[config.mk]
export PLATFORM = ihp-sg13g2
export DESIGN_NAME = adc_display_driver
export DESIGN_NICKNAME = d
export VERILOG_FILES = /design/src/rtl/adc_display_driver.sv
export SDC_FILE = /design/constraint.sdc
export NUM_CORES = 1
export LEC_CHECK = 0
export ABC_CLOCK_PERIOD_IN_PS = 2300
export BUFFER_PORTS_ARGS = -buffer_cell sg13g2_buf_2
export CELL_PAD_IN_SITES_DETAIL_PLACEMENT = 0
export CELL_PAD_IN_SITES_GLOBAL_PLACEMENT = 1
export CORE_MARGIN = 30
export CORE_UTILIZATION = 52
export CTS_CLUSTER_SIZE = 7
export DETAILED_ROUTE_END_ITERATION = 10
export PLACE_DENSITY = 0.84
export SETUP_SLACK_MARGIN = 0.1
export SYNTH_ARGS = -nofsm -noshare
export SYNTH_HDL_FRONTEND = slang
export SYNTH_SLANG_ARGS = --single-unit
[constraint.sdc]
create_clock -name clk -period 2.3 [get_ports clk]
set_input_delay 0.23 -clock clk [delete_from_list [all_inputs] [get_ports clk]]
set_output_delay 0.23 -clock clk [all_outputs]
set_load 0.02 [all_outputs]
[src/rtl/adc_display_driver.sv]
// rtl/adc_display_driver.sv - 4-digit multiplexed 7-segment driver for the 16-bit ADC result
// Optional feature macro: DECIMAL_POINT_EN (decimal point on digit DP_POS in BCD mode).
module adc_display_driver #(
  parameter int REFRESH_DIV  = 100_000,
  parameter int UPDATE_DIV   = 25_000_000,
  parameter int BLANK_CYCLES = 16,
  parameter int DP_POS       = 3
) (
  input  logic        clk,
  input  logic        reset,
  input  logic [15:0] value,
  input  logic        bcd_mode,
  input  logic        freeze,
  output logic [3:0]  anode,
  output logic [6:0]  cathode,
  output logic        dp
);

  localparam int RW = $clog2(REFRESH_DIV);
  localparam int UW = $clog2(UPDATE_DIV);
  localparam logic [RW-1:0] REFRESH_LAST = RW'(REFRESH_DIV - 1);
  localparam logic [UW-1:0] UPDATE_LAST  = UW'(UPDATE_DIV - 1);
  localparam logic [RW-1:0] BLANK_LIM    = RW'(BLANK_CYCLES);

  logic [RW-1:0] r_refresh_cnt;
  logic [UW-1:0] r_update_cnt;
  logic [1:0]    r_digit_sel;
  logic [15:0]   r_shown_value;
  logic [3:0]    r_anode;
  logic [6:0]    r_cathode;
  logic          r_dp;

  logic          w_refresh_wrap;
  logic          w_update_wrap;
  logic [3:0]    w_nib;
  logic          w_upper_zero;
  logic          w_lz_blank;
  logic          w_blank;
  logic [6:0]    w_glyph;
  logic [3:0]    w_anode;
  logic [6:0]    w_cathode;
  logic          w_dp;

  assign w_refresh_wrap = (r_refresh_cnt == REFRESH_LAST);
  assign w_update_wrap  = (r_update_cnt == UPDATE_LAST);
  assign w_nib          = r_shown_value[{r_digit_sel, 2'b00} +: 4];

  always_ff @(posedge clk) begin
    if (reset) begin
      r_refresh_cnt <= '0;
      r_update_cnt  <= '0;
      r_digit_sel   <= 2'd0;
      r_shown_value <= 16'h0000;
    end else begin
      r_refresh_cnt <= w_refresh_wrap ? '0 : r_refresh_cnt + 1'b1;
      r_update_cnt  <= w_update_wrap ? '0 : r_update_cnt + 1'b1;
      if (w_refresh_wrap) begin
        r_digit_sel <= r_digit_sel + 2'd1;
      end
      if (w_update_wrap && !freeze) begin
        r_shown_value <= value;
      end
    end
  end

  // A dash nibble (>9) is non-zero, so it naturally stops leading-zero blanking.
  always_comb begin
    w_upper_zero = 1'b0;
    case (r_digit_sel)
      2'd1:    w_upper_zero = (r_shown_value[15:4] == 12'd0);
      2'd2:    w_upper_zero = (r_shown_value[15:8] == 8'd0);
      2'd3:    w_upper_zero = (r_shown_value[15:12] == 4'd0);
      default: w_upper_zero = 1'b0;
    endcase
  end

`ifdef DECIMAL_POINT_EN
  assign w_lz_blank = bcd_mode && w_upper_zero && (r_digit_sel > 2'(DP_POS));
`else
  assign w_lz_blank = bcd_mode && (r_digit_sel != 2'd0) && w_upper_zero;
`endif

  assign w_blank = (r_refresh_cnt < BLANK_LIM) || w_lz_blank;

  always_comb begin
    w_glyph = 7'h7F;
    case (w_nib)
      4'h0: w_glyph = 7'b1000000;
      4'h1: w_glyph = 7'b1111001;
      4'h2: w_glyph = 7'b0100100;
      4'h3: w_glyph = 7'b0110000;
      4'h4: w_glyph = 7'b0011001;
      4'h5: w_glyph = 7'b0010010;
      4'h6: w_glyph = 7'b0000010;
      4'h7: w_glyph = 7'b1111000;
      4'h8: w_glyph = 7'b0000000;
      4'h9: w_glyph = 7'b0010000;
      4'hA: w_glyph = 7'b0001000;
      4'hB: w_glyph = 7'b0000011;
      4'hC: w_glyph = 7'b1000110;
      4'hD: w_glyph = 7'b0100001;
      4'hE: w_glyph = 7'b0000110;
      4'hF: w_glyph = 7'b0001110;
      default: w_glyph = 7'h7F;
    endcase
    if (bcd_mode && (w_nib > 4'd9)) begin
      w_glyph = 7'b0111111;
    end
  end

  always_comb begin
    w_anode   = 4'b1111;
    w_cathode = 7'h7F;
    w_dp      = 1'b1;
    if (!w_blank) begin
      w_anode   = ~(4'b0001 << r_digit_sel);
      w_cathode = w_glyph;
`ifdef DECIMAL_POINT_EN
      w_dp      = !(bcd_mode && (r_digit_sel == 2'(DP_POS)));
`endif
    end
  end

  always_ff @(posedge clk) begin
    if (reset) begin
      r_anode   <= 4'b1111;
      r_cathode <= 7'h7F;
      r_dp      <= 1'b1;
    end else begin
      r_anode   <= w_anode;
      r_cathode <= w_cathode;
      r_dp      <= w_dp;
    end
  end

  assign anode   = r_anode;
  assign cathode = r_cathode;
  assign dp      = r_dp;

endmodule

* Word-level counts from Yosys, hierarchy flattened
Memory sizes are Yosys's and may differ from the RTL's.
Index checks and enable logic that the tools add are counted.
** Word-level totals
- Output and inout port bits :: 12
- Memories kept :: 1
- Flip-flop bits (word level) :: 71
- ROM bits :: 112
** Memory list
- (no name shown) :: depth 16, bits a word 7, read ports 1, clocked after Yosys merged registers in 0, wr ports 0, line 87 : case (w_nib)
** Cells by class
- Equal/unequal tests :: 5
- Shift-type cells :: 2
- $add $sub $neg :: 3
- Multiplexer cells :: 2
- Reduce and logical (&&, ||, !) cells :: 14
- $lt $le $gt $ge :: 2
- Bitwise operators :: 1
** Operators with widths (count)
- adder 25 x 1 -> 25 bit, second input constant :: 1
- == test 25 bit, second input constant :: 1
- adder 17 x 1 -> 17 bit, second input constant :: 1
- == test 17 bit, second input constant :: 1
- < comparator 17 x 5 -> 1 bit, second input constant :: 1
- variable part select 16 x 5 -> 4 bit :: 1
- zero test 12 bit :: 1
- zero test 8 bit :: 1
- 2-to-1 mux 7 bit :: 1
- OR reduction 2 bit :: 3
- == test 2 bit, second input constant :: 2
- greater-than comparator 4 bit, second input constant :: 1
- logical AND 1 bit :: 4
- zero test 4 bit :: 1
- NOT 4 bit :: 1
- << shifter 1 x 2 -> 4 bit, first input constant :: 1
- one-hot mux 1 bit (3 select lines) :: 1
- OR reduction 3 bit :: 1
- adder 2 x 1 -> 2 bit, second input constant :: 1
- == test 2 x 1 -> 1 bit, second input constant :: 1
- nonzero test 2 bit :: 1
- zero test 1 bit :: 1
- logical OR 1 bit :: 1

* Logic depth before layout (Yosys ltp)
Gate-level depths: netlist (run 1).
- Depth after elaboration :: 5
- Gate-level depth with buffers :: 7
- Depth with buffers taken out :: 5

* Worst setup path before layout (run 1)
Ideal clock, no wire load.
- Path type :: register -> register
- Start :: reg r_update_cnt[15]
- End :: reg r_shown_value[12]
- Library setup time :: 0.126 ns
- Path buffers :: 1
- Period minus slack after synthesis :: 1.213 ns
- Data required time :: 2.174 ns
- Setup slack :: 1.087 ns
- Arrival time :: 1.087 ns
- Stages on the path, launching flop included :: 7
- Cells stage by stage :: dfrbpq_1 > nor4_2 > nand4_1 > nor4_2 > buf_8 > nand2b_1 > a21oi_1
** On the way
- Cells in the longest elaborated chain, start to end :: 2
** Ends and longest elaborated chain
- start: declaration :: line 26 : logic [UW-1:0] r_update_cnt;
- start signal: assignment :: line 56 : r_update_cnt <= w_update_wrap ? '0 : r_update_cnt + 1'b1;
- == test 25 bit :: line 45 : assign w_update_wrap = (r_update_cnt == UPDATE_LAST);
- logical AND 1 bit :: line 60 : if (w_update_wrap && !freeze) begin
- end signal: assignment :: line 61 : r_shown_value <= value;
- end: declaration :: line 28 : logic [15:0] r_shown_value;
No other way between the ends.
A chain may end at the register's enable or synchronous reset.

* Final worst setup path (run 1)
- Start :: reg r_update_cnt[18]
- End :: reg r_shown_value[5]
Same word-level chain as after synthesis.

==> flow_metrics.env, run 1 <==
export IMPL_ir_worst_vdd_mv=3.39
export IMPL_power_leakage_nw=316
export IMPL_cts_buffers=17
export IMPL_initial_core_util_pct=53.1
export IMPL_antenna_left=0
export IMPL_cts_setup_buffers=0
export IMPL_cts_resized=0
export IMPL_h_tree_depth=4
export IMPL_area_growth_pct=18.1
export IMPL_clk_path_buf_depth=2
export IMPL_worstHoldPathType="input port to flop"
export IMPL_n_antenna_cell=0
export IMPL_fin_tns_setup_ns=0
export IMPL_drc=0
export IMPL_fin_ws_ns=0.780
export IMPL_synth_cell_types=31
export IMPL_route_metal4_wl_um=104
export IMPL_first_iter_violations=111
export IMPL_cp_common_cell="buf_1"
export IMPL_skew_ns=0.00511
export IMPL_p_int_mw=2.20
export IMPL_rsz0062_at_grt="false"
export IMPL_r2r_slack_ns=0.78
export IMPL_wl_metal3_um=4150
export IMPL_grt_use_total_pct=4.83
export IMPL_p_seq_share_pct=64.3
export IMPL_postSynthCellCount=363
export IMPL_synthTopCellsByCount="dfrbpq_1, nor2_1, nand2_1"
export IMPL_nets=505
export IMPL_worstMarginPinSlew_ns=0.347
export IMPL_cp_required_ns=2.51
export IMPL_switching_share_pct=14.5
export IMPL_synth_avg_cell_area_um2=17.8
export IMPL_clkPwrFrac_pct=33.9
export IMPL_wl_metal2_um=5350
export IMPL_grt_overflow=0
export IMPL_drtPass1Iterations=4
export IMPL_io_pins=32
export IMPL_clock_root_buffer="buf_4"
export IMPL_dieHeight_um=171
export IMPL_syn_area_mm2=0.00646
export IMPL_min_period_ns=1.52
export IMPL_ys_warn_count=1
export IMPL_whs_ns=0.0647
export IMPL_slew_headroom_pct=86.2
export IMPL_yosys_cell_count_top_type="dfrbpq_1"
export IMPL_finalCritPeriodShare_pct=66.1
export IMPL_violations="fanout limit"
export IMPL_combPwrFrac_pct=1.8
export IMPL_via_count=2606
export IMPL_first_global_vias=2736
export IMPL_drv_fanout=1
export IMPL_pre_cts_ws_ns=0.757
export IMPL_insertion_delay_ns=0.33
export IMPL_clock_fmax_ghz=0.658
export IMPL_die_area_mm2=0.0294
export IMPL_total_power_mw=2.58
export IMPL_cp_slowest_stage_delay_ns=0.26
export IMPL_viasPerCell=5.30
export IMPL_cts_hold_buffers=0
export IMPL_cts_tree="done"
export IMPL_end_kind="flop"
export IMPL_yosysTopAreaCell="dfrbpq_1"
export IMPL_grt_max_degree=17
export IMPL_crit_slowest_cell="nor4_2"
export IMPL_fin_util_pct=62.8
export IMPL_cellPowerDensity_mw_per_mm2=338
export IMPL_critPathArrivalTime_ns=1.73
export IMPL_ys_flop_type="dfrbpq_1"
export IMPL_row_count=29
export IMPL_die_x_um=171
export IMPL_synthTopCellsByArea="dfrbpq_1, nor2_1, xor2_1"
export IMPL_grt_pass1_wl_um=16000
export IMPL_switchingPower_uw=374
export IMPL_critPathMaxFanout=7
export IMPL_ys_seq_elements=71
export IMPL_status="finished with violations"
export IMPL_clk_pin_slew_ns=0.03
export IMPL_drive_above_1_share_pct=11.2
export IMPL_path_delay_family="simple AND/OR/NAND/NOR gates"
export IMPL_critPathKind="flop to flop"
export IMPL_timing_critical_path_buf_inv=2
export IMPL_hold_viol=0
export IMPL_grt_antenna_before_repair=0
export IMPL_synth_top_cell_area_share_pct=53.8
export IMPL_place_congestion=0.474
export IMPL_taps=0
export IMPL_drv_slew=0
export IMPL_finalSetupViolCount=0
export IMPL_drv_cap=0
export IMPL_wire_per_inst_um=19.5
export IMPL_cts_sinks=71
export IMPL_ys_seq_area_share_pct=53.8
export IMPL_cp_start_kind="flop"
export IMPL_hpwl_um=7360
export IMPL_routed_wl_um=9600
export IMPL_placeableCoreArea_mm2=0.0122
export IMPL_cp_cell_sequence="and4_1 > nand4_1 > nor4_2 > buf_1 > buf_1 > nand2b_1 > a21oi_1"
export IMPL_numPortBuffers=30
kinds of logic after synthesis:
logic type	after synthesis	synth area share, %
AO/OA/AOI/OAI	26	3.68
XOR/XNOR	42	9.44
buffers and inverters	24	3.62
flip-flops	71	53.8
multiplexers	4	2.36
other	1	0.112
AND/OR/NAND/NOR	195	26.9
path summary, 6_finish.rpt:
path	endpoint	from	depth (start not counted)
worst max-delay path	r_shown_value[5]	r_update_cnt[18]	7
worst min-delay path	r_shown_value[0]	value[0]	3
worst max register to register	r_shown_value[5]	r_update_cnt[18]	7
worst min register to register	r_refresh_cnt[0]	r_refresh_cnt[0]	1
worst register-to-register path, delay by kind of cell (launching register included):
kind                   cells  stage delay (ns)
AOI/OAI and AO/OA          1             0.06
buffers and inverters      2             0.37
DFF                        1             0.23
and+or+nand+nor            4             0.74
layout make-up:
class	count	area [um2]
Tie cell	72	523
Clock inverter	9	49.0
Clock buffer	17	392
Sequential cell	71	3480
Multi-Input combinational cell	267	2740
Inverter	8	43.5
Timing Repair Buffer	48	403
Fill cell	627	4530
power groups by stage:
stage / registers, mW / logic, mW / clock network, mW
detailed placement: 1.67 / 0.0447 / 0
floorplan: 1.67 / 0.0290 / 0
global route: 1.66 / 0.0536 / 0.948
global placement: 1.67 / 0.0451 / 0
CTS: 1.66 / 0.0451 / 0.898
finish: 1.66 / 0.0461 / 0.873
cells in the final DEF (no fill, tap or decap), drive strengths merged:
cell / count
nor2: 52
and4: 5
inv: 17
nor2b: 5
xnor2: 19
and3: 2
mux4: 4
nor4: 14
nand2: 38
or4: 1
nand3b: 1
buf: 65
nand2b: 17
or2: 4
nand3: 24
a22oi: 1
dfrbpq: 71
a21oi: 18
o21ai: 7
nand4: 10
xor2: 23
nor3: 10
or3: 1
and2: 11
tiehi: 72
per-stage QoR:
step / cell area [um2] / cells
2_1_floorplan: 6970 / 434
4_1_cts: 7630 / 492
3_3_place_gp: 7190 / 466
3_5_place_dp: 7190 / 466
5_1_grt: 7630 / 492
6_report: 7630 / 492
sequential cells by signal, indices dropped and copies added, names as in the netlist:
| signal | count |
|---|---|
| r_update_cnt | 25 |
| r_shown_value | 16 |
| r_refresh_cnt | 17 |
| cathode | 7 |
| anode | 4 |
| r_digit_sel | 2 |
routing by layer:
layer	track usage, %	part of all wire, %	vias up
Metal1	-	-	1465
Metal2	12.3	56	1122
Metal3	7.56	43	19
Metal4	0	1.1	0
Metal5	0	0	-
Note: power is estimated with default switching activity, not from simulation.
==> inputs of run 2 (changes only) <==
- ABC_AREA: not set -> 1
- ABC_CLOCK_PERIOD_IN_PS: 2300 -> 1400
- CORE_UTILIZATION: 52 -> 46
- PLACE_DENSITY: 0.84 -> 0.77
- clock period: 2.3 -> 1.4 ns (I/O delays scaled with it)
==> flow_metrics.env, run 2 <==
export IMPL_grt_overflow=0
export IMPL_h_tree_depth=4
export IMPL_critPathMaxFanout=7
export IMPL_wl_metal2_um=6430
export IMPL_insertion_delay_ns=0.33
export IMPL_worstMarginPinSlew_ns=0.189
export IMPL_die_area_mm2=0.0306
export IMPL_nets=647
export IMPL_place_congestion=0.499
export IMPL_viasPerCell=4.84
export IMPL_io_pins=32
export IMPL_total_power_mw=4.35
export IMPL_cp_start_kind="flop"
export IMPL_ys_seq_area_share_pct=57.3
export IMPL_ys_warn_count=1
export IMPL_grt_antenna_before_repair=0
export IMPL_final_common_cell="buf_1"
export IMPL_n_antenna_cell=0
export IMPL_path_delay_family="simple AND/OR/NAND/NOR gates"
export IMPL_cellPowerDensity_mw_per_mm2=484
export IMPL_clock_fmax_ghz=0.639
export IMPL_synth_cell_types=21
export IMPL_route_metal4_wl_um=147
export IMPL_synthTopCellsByCount="dfrbpq_1, nor2_1, inv_1"
export IMPL_skew_ns=0.00410
export IMPL_ys_flop_type="dfrbpq_1"
export IMPL_critPathKind="flop to flop"
export IMPL_grt_use_total_pct=5.02
export IMPL_die_x_um=175
export IMPL_numPortBuffers=30
export IMPL_cp_cell_sequence="inv_8 > nor3_2 > nand4_1 > nor3_2 > nand4_1 > nor3_2 > nand3_1 > nor3_2 > buf_8 > and2_1 > nor2_1 > nor2_2"
export IMPL_initial_core_util_pct=46.9
export IMPL_cts_buffers=17
export IMPL_cts_tree="done"
export IMPL_drv_cap=0
export IMPL_hpwl_um=7760
export IMPL_slew_headroom_pct=92.5
export IMPL_clk_pin_slew_ns=0.03
export IMPL_ys_seq_elements=71
export IMPL_postSynthCellCount=394
export IMPL_clock_root_buffer="buf_4"
export IMPL_synth_top_cell_area_share_pct=57.3
export IMPL_syn_area_mm2=0.00607
export IMPL_top_regs="r_update_cnt (25), r_refresh_cnt (17), r_shown_value (16)"
export IMPL_drc=0
export IMPL_regMostFlops="r_update_cnt"
export IMPL_pre_cts_ws_ns=-0.161
export IMPL_drv_slew=0
export IMPL_placedCellCount=534
export IMPL_routed_wl_um=11600
export IMPL_cp_slowest_stage_delay_ns=0.21
export IMPL_via_count=3096
export IMPL_yosys_cell_count_top_type="dfrbpq_1"
export IMPL_first_iter_violations=107
export IMPL_synthTopCellsByArea="dfrbpq_1, nor2_1, nor3_1"
export IMPL_finalCritPeriodShare_pct=112
export IMPL_min_period_ns=1.57
export IMPL_fin_ws_ns=-0.166
export IMPL_drtPass1Iterations=4
export IMPL_postPlaceCellArea_mm2=0.00725
export IMPL_finalSetupViolCount=15
export IMPL_drive_above_1_share_pct=27.8
export IMPL_area_growth_pct=48.1
export IMPL_dieHeight_um=175
export IMPL_synth_avg_cell_area_um2=15.4
export IMPL_rsz0062_at_grt="true"
export IMPL_largest_reg_flops=25
export IMPL_fin_util_pct=69.4
export IMPL_first_global_vias=3086
export IMPL_antenna_left=0
export IMPL_hold_viol=0
export IMPL_clk_path_buf_depth=2
export IMPL_placeableCoreArea_mm2=0.0130
export IMPL_drv_fanout=1
export IMPL_grt_pass1_wl_um=17900
export IMPL_row_count=30
export IMPL_crit_slowest_cell="dfrbpq_2"
export IMPL_wire_per_inst_um=18.1
export IMPL_worstHoldPathType="input port to flop"
export IMPL_cp_required_ns=1.62
export IMPL_grt_max_degree=17
export IMPL_stdcell_area_mm2=0.00900
export IMPL_mostFrequentLayoutCells="buf_1, tiehi, dfrbpq_1, inv_1, buf_2"
export IMPL_power_leakage_nw=296
export IMPL_wl_metal3_um=4990
export IMPL_timing_critical_path_buf_inv=2
export IMPL_cts_sinks=71
export IMPL_end_kind="flop"
export IMPL_yosysTopAreaCell="dfrbpq_1"
export IMPL_highest_layer="Metal4"
export IMPL_cp_common_cell="nor3_2"
export IMPL_instances_no_fill=640
export IMPL_critPathArrivalTime_ns=1.78
export IMPL_status="finished with violations"
export IMPL_taps=0
export IMPL_violations="fanout limit, setup timing"
export IMPL_ir_worst_vdd_mv=8.66
==> run 2: cell count changes after synthesis, moves of 12 or more <==
cell and delta:
nand3_1 -15, xor2_1 -23, nand2_1 +12, nand2b_1 -14, xnor2_1 -19, o21ai_1 +20, inv_1 +50, nor3_1 +30
==> run 2: through the flow <==
step	hold WS, ns	TNS (ns)
finish	0.0300	-1.36
global placement	0.281	-0.586
detailed placement	0.286	-0.989
global route	0.0104	-4.86
floorplan	0.199	-1.56
CTS	0.00452	-0.918
==> run 2: tightest hold or removal path, cell delays in order <==
cell,delay (ns)
buf_2,0.06
o21ai_1,0.09
a21oi_1,0.04
==> run 2: logic make-up after synthesis <==
group	after synthesis	share of synthesized area (%)
other cells	1	0.119
buf+inv	68	6.57
compound gates	58	8.87
flops	71	57.3
simple gates	196	27.2
==> run 2: final timing paths <==
check              startpoint  slack, ns  depth (start not counted)          endpoint
max           r_update_cnt[2]      -0.17                         12  r_update_cnt[22]
min                  value[6]       0.03                          3  r_shown_value[6]
max reg2reg   r_update_cnt[2]      -0.17                         12  r_update_cnt[22]
min reg2reg  r_shown_value[2]       0.30                          2  r_shown_value[2]
==> run 2: final cells by class <==
class	instances	area, um2
sequential	71	3490
tie	72	523
clock inverter	9	49.0
clock buffer	23	435
inverter	59	368
fill	652	3960
multi-input combinational	254	2550
timing repair buffer	152	1580
==> run 2: per-layer routing <==
layer / vias up / GRT usage [%]
Metal1: 1752 / -
Metal2: 1310 / 12.4
Metal3: 34 / 8.16
Metal4: 0 / 0
Metal5: - / 0
==> run 2: power breakdown <==
| part | switching [mW] | internal (mW) |
|---|---|---|
| combinational | 0.0688 | 0.0580 |
| sequential | 0.00509 | 2.71 |
| clock | 0.579 | 0.927 |
==> run 2: timing repair <==
action	in CTS	in global routing
cloned	0	0
gates resized for setup	52	66
endpoints found under the setup margin	33	64
setup buffers	46	17
hold buffers	5	6
endpoints found under the hold margin	5	6
pin swaps	25	31
==> inputs of run 3 (changes only) <==
- PLACE_DENSITY: 0.77 -> 0.82
==> flow_metrics.env, run 3 (same netlist as run 2, synthesis figures left out) <==
export IMPL_numPortBuffers=30
export IMPL_insertion_delay_ns=0.34
export IMPL_violations="fanout limit, setup timing"
export IMPL_largest_reg_flops=25
export IMPL_mostFrequentLayoutCells="buf_1, tiehi, dfrbpq_1, inv_1, buf_2"
export IMPL_rsz0062_at_grt="true"
export IMPL_clock_root_buffer="buf_4"
export IMPL_grt_use_total_pct=5.21
export IMPL_clock_fmax_ghz=0.611
export IMPL_placedCellCount=534
export IMPL_hold_viol=0
export IMPL_h_tree_depth=4
export IMPL_fin_tns_setup_ns=-2.07
export IMPL_taps=0
export IMPL_cts_sinks=71
export IMPL_drive_above_1_share_pct=26.1
export IMPL_place_congestion=0.499
export IMPL_grt_pass1_wl_um=18600
export IMPL_status="finished with violations"
export IMPL_final_common_cell="buf_1"
export IMPL_cts_buffers=17
export IMPL_min_period_ns=1.64
export IMPL_combPwrFrac_pct=2.5
export IMPL_die_x_um=175
export IMPL_end_kind="flop"
export IMPL_critPathArrivalTime_ns=1.85
export IMPL_grt_overflow=0
export IMPL_drv_cap=0
export IMPL_whs_ns=0.0176
export IMPL_fin_ws_ns=-0.236
export IMPL_p_int_mw=3.69
export IMPL_area_growth_pct=44.5
export IMPL_finalSetupViolCount=15
export IMPL_finalCritPeriodShare_pct=117
export IMPL_antenna_left=0
export IMPL_drv_slew=0
export IMPL_wire_per_inst_um=18.4
export IMPL_drc=0
export IMPL_wl_metal2_um=6720
export IMPL_grt_max_degree=17
export IMPL_instances_no_fill=641
export IMPL_timing_critical_path_buf_inv=12
export IMPL_slew_headroom_pct=92.3
export IMPL_cp_slowest_stage_delay_ns=0.22
export IMPL_initial_core_util_pct=46.9
export IMPL_grt_antenna_before_repair=0
export IMPL_row_count=30
export IMPL_placeableCoreArea_mm2=0.0130
export IMPL_io_pins=32
export IMPL_dieHeight_um=175
export IMPL_skew_ns=0.00490
export IMPL_viasPerCell=4.94
export IMPL_pre_cts_ws_ns=-0.174
export IMPL_clk_pin_slew_ns=0.03
export IMPL_routed_wl_um=11800
export IMPL_cp_common_cell="buf_1"
export IMPL_critPathMaxFanout=2
export IMPL_critPathKind="flop to flop"
export IMPL_first_global_vias=3169
export IMPL_p_seq_share_pct=62.5
export IMPL_drv_fanout=1
export IMPL_nets=648
export IMPL_cellPowerDensity_mw_per_mm2=495
export IMPL_worstMarginPinSlew_ns=0.194
export IMPL_cts_tree="done"
export IMPL_cp_start_kind="flop"
export IMPL_clk_path_buf_depth=2
export IMPL_path_delay_family="buffers and inverters"
export IMPL_first_iter_violations=133
export IMPL_cp_cell_sequence="inv_8 > nor3_2 > nand4_1 > buf_1 > buf_2 > buf_2 > buf_1 > buf_1 > buf_1 > buf_1 > buf_2 > buf_1 > buf_1 > buf_2 > nor2_2 > nor2_2 > nor3_2"
export IMPL_n_antenna_cell=0
export IMPL_switching_share_pct=15.2
export IMPL_via_count=3164
export IMPL_clkPwrFrac_pct=35.0
export IMPL_worstHoldPathType="input port to flop"
export IMPL_top_regs="r_update_cnt (25), r_refresh_cnt (17), r_shown_value (16)"
export IMPL_total_power_mw=4.35
export IMPL_route_metal4_wl_um=286
export IMPL_cp_required_ns=1.61
export IMPL_wl_metal3_um=4790
export IMPL_regMostFlops="r_update_cnt"
export IMPL_hpwl_um=7860
export IMPL_ir_worst_vdd_mv=16.7
export IMPL_die_area_mm2=0.0306
export IMPL_crit_slowest_cell="dfrbpq_2"
export IMPL_drtPass1Iterations=4
export IMPL_power_leakage_nw=311
export IMPL_switchingPower_uw=661
[run 3: cell types whose count changed in the layout (fill, tap and decap cells not counted), sizes merged]
cell / previous run / this run
dlygate4sd3: 11 / 8
buf: 164 / 168
[run 3: power groups by stage]
stage	clock, mW	combinational [mW]	sequential, mW
floorplan	0	0.0497	2.74
global placement	0	0.0858	2.74
detailed placement	0	0.0867	2.74
CTS	1.55	0.0965	2.72
global route	1.63	0.123	2.72
finish	1.52	0.109	2.72
[run 3: path summary, 6_finish.rpt]
path                     from           endpoint  slack [ns]  cells after the start
min                 value[14]  r_shown_value[14]        0.02                      3
max reg2reg   r_update_cnt[2]    r_update_cnt[8]       -0.24                     17
max           r_update_cnt[2]    r_update_cnt[8]       -0.24                     17
min reg2reg  r_shown_value[0]   r_shown_value[0]        0.30                      2
[run 3: final cells by class]
type	count	area (um2)
fill	646	4170
sequential	71	3490
multi-input combinational	254	2450
timing repair buffer	153	1470
tie	72	523
clock buffer	23	435
inverter	59	363
clock inverter	9	49.0
[run 3: layer usage]
| metal | track usage (%) | share of wire, % | up-vias |
|---|---|---|---|
| Metal1 | - | - | 1750 |
| Metal2 | 13.2 | 57 | 1350 |
| Metal3 | 8.13 | 41 | 64 |
| Metal4 | 0.0721 | 2.4 | 0 |
| Metal5 | 0 | 0 | - |
[run 3: timing repair]
action	4_1_cts	5_1_grt
endpoints found under the hold margin	6	3
setup buffers	52	15
hold buffers	5	3
pin swaps	24	19
resized for setup	39	60
gates cloned	0	0
endpoints found under the setup margin	35	60
[run 3: per-stage QoR]
stage | util, % | area [um2]
after floorplan | - | 6650
after global placement | 55.8 | 7230
after detailed placement | 55.8 | 7230
after CTS | 64.9 | 8410
after global routing | 67.8 | 8780
final | 67.8 | 8780
[run 3: worst reg2reg max path, stage by stage (launching register included)]
cell	delay [ns]
dfrbpq_2	0.22
inv_8	0.03
nor3_2	0.10
nand4_1	0.17
buf_1	0.11
buf_2	0.07
buf_2	0.07
buf_1	0.06
buf_1	0.07
buf_1	0.08
buf_1	0.08
buf_2	0.08
buf_1	0.06
buf_1	0.06
buf_2	0.08
nor2_2	0.08
nor2_2	0.05
nor3_2	0.06
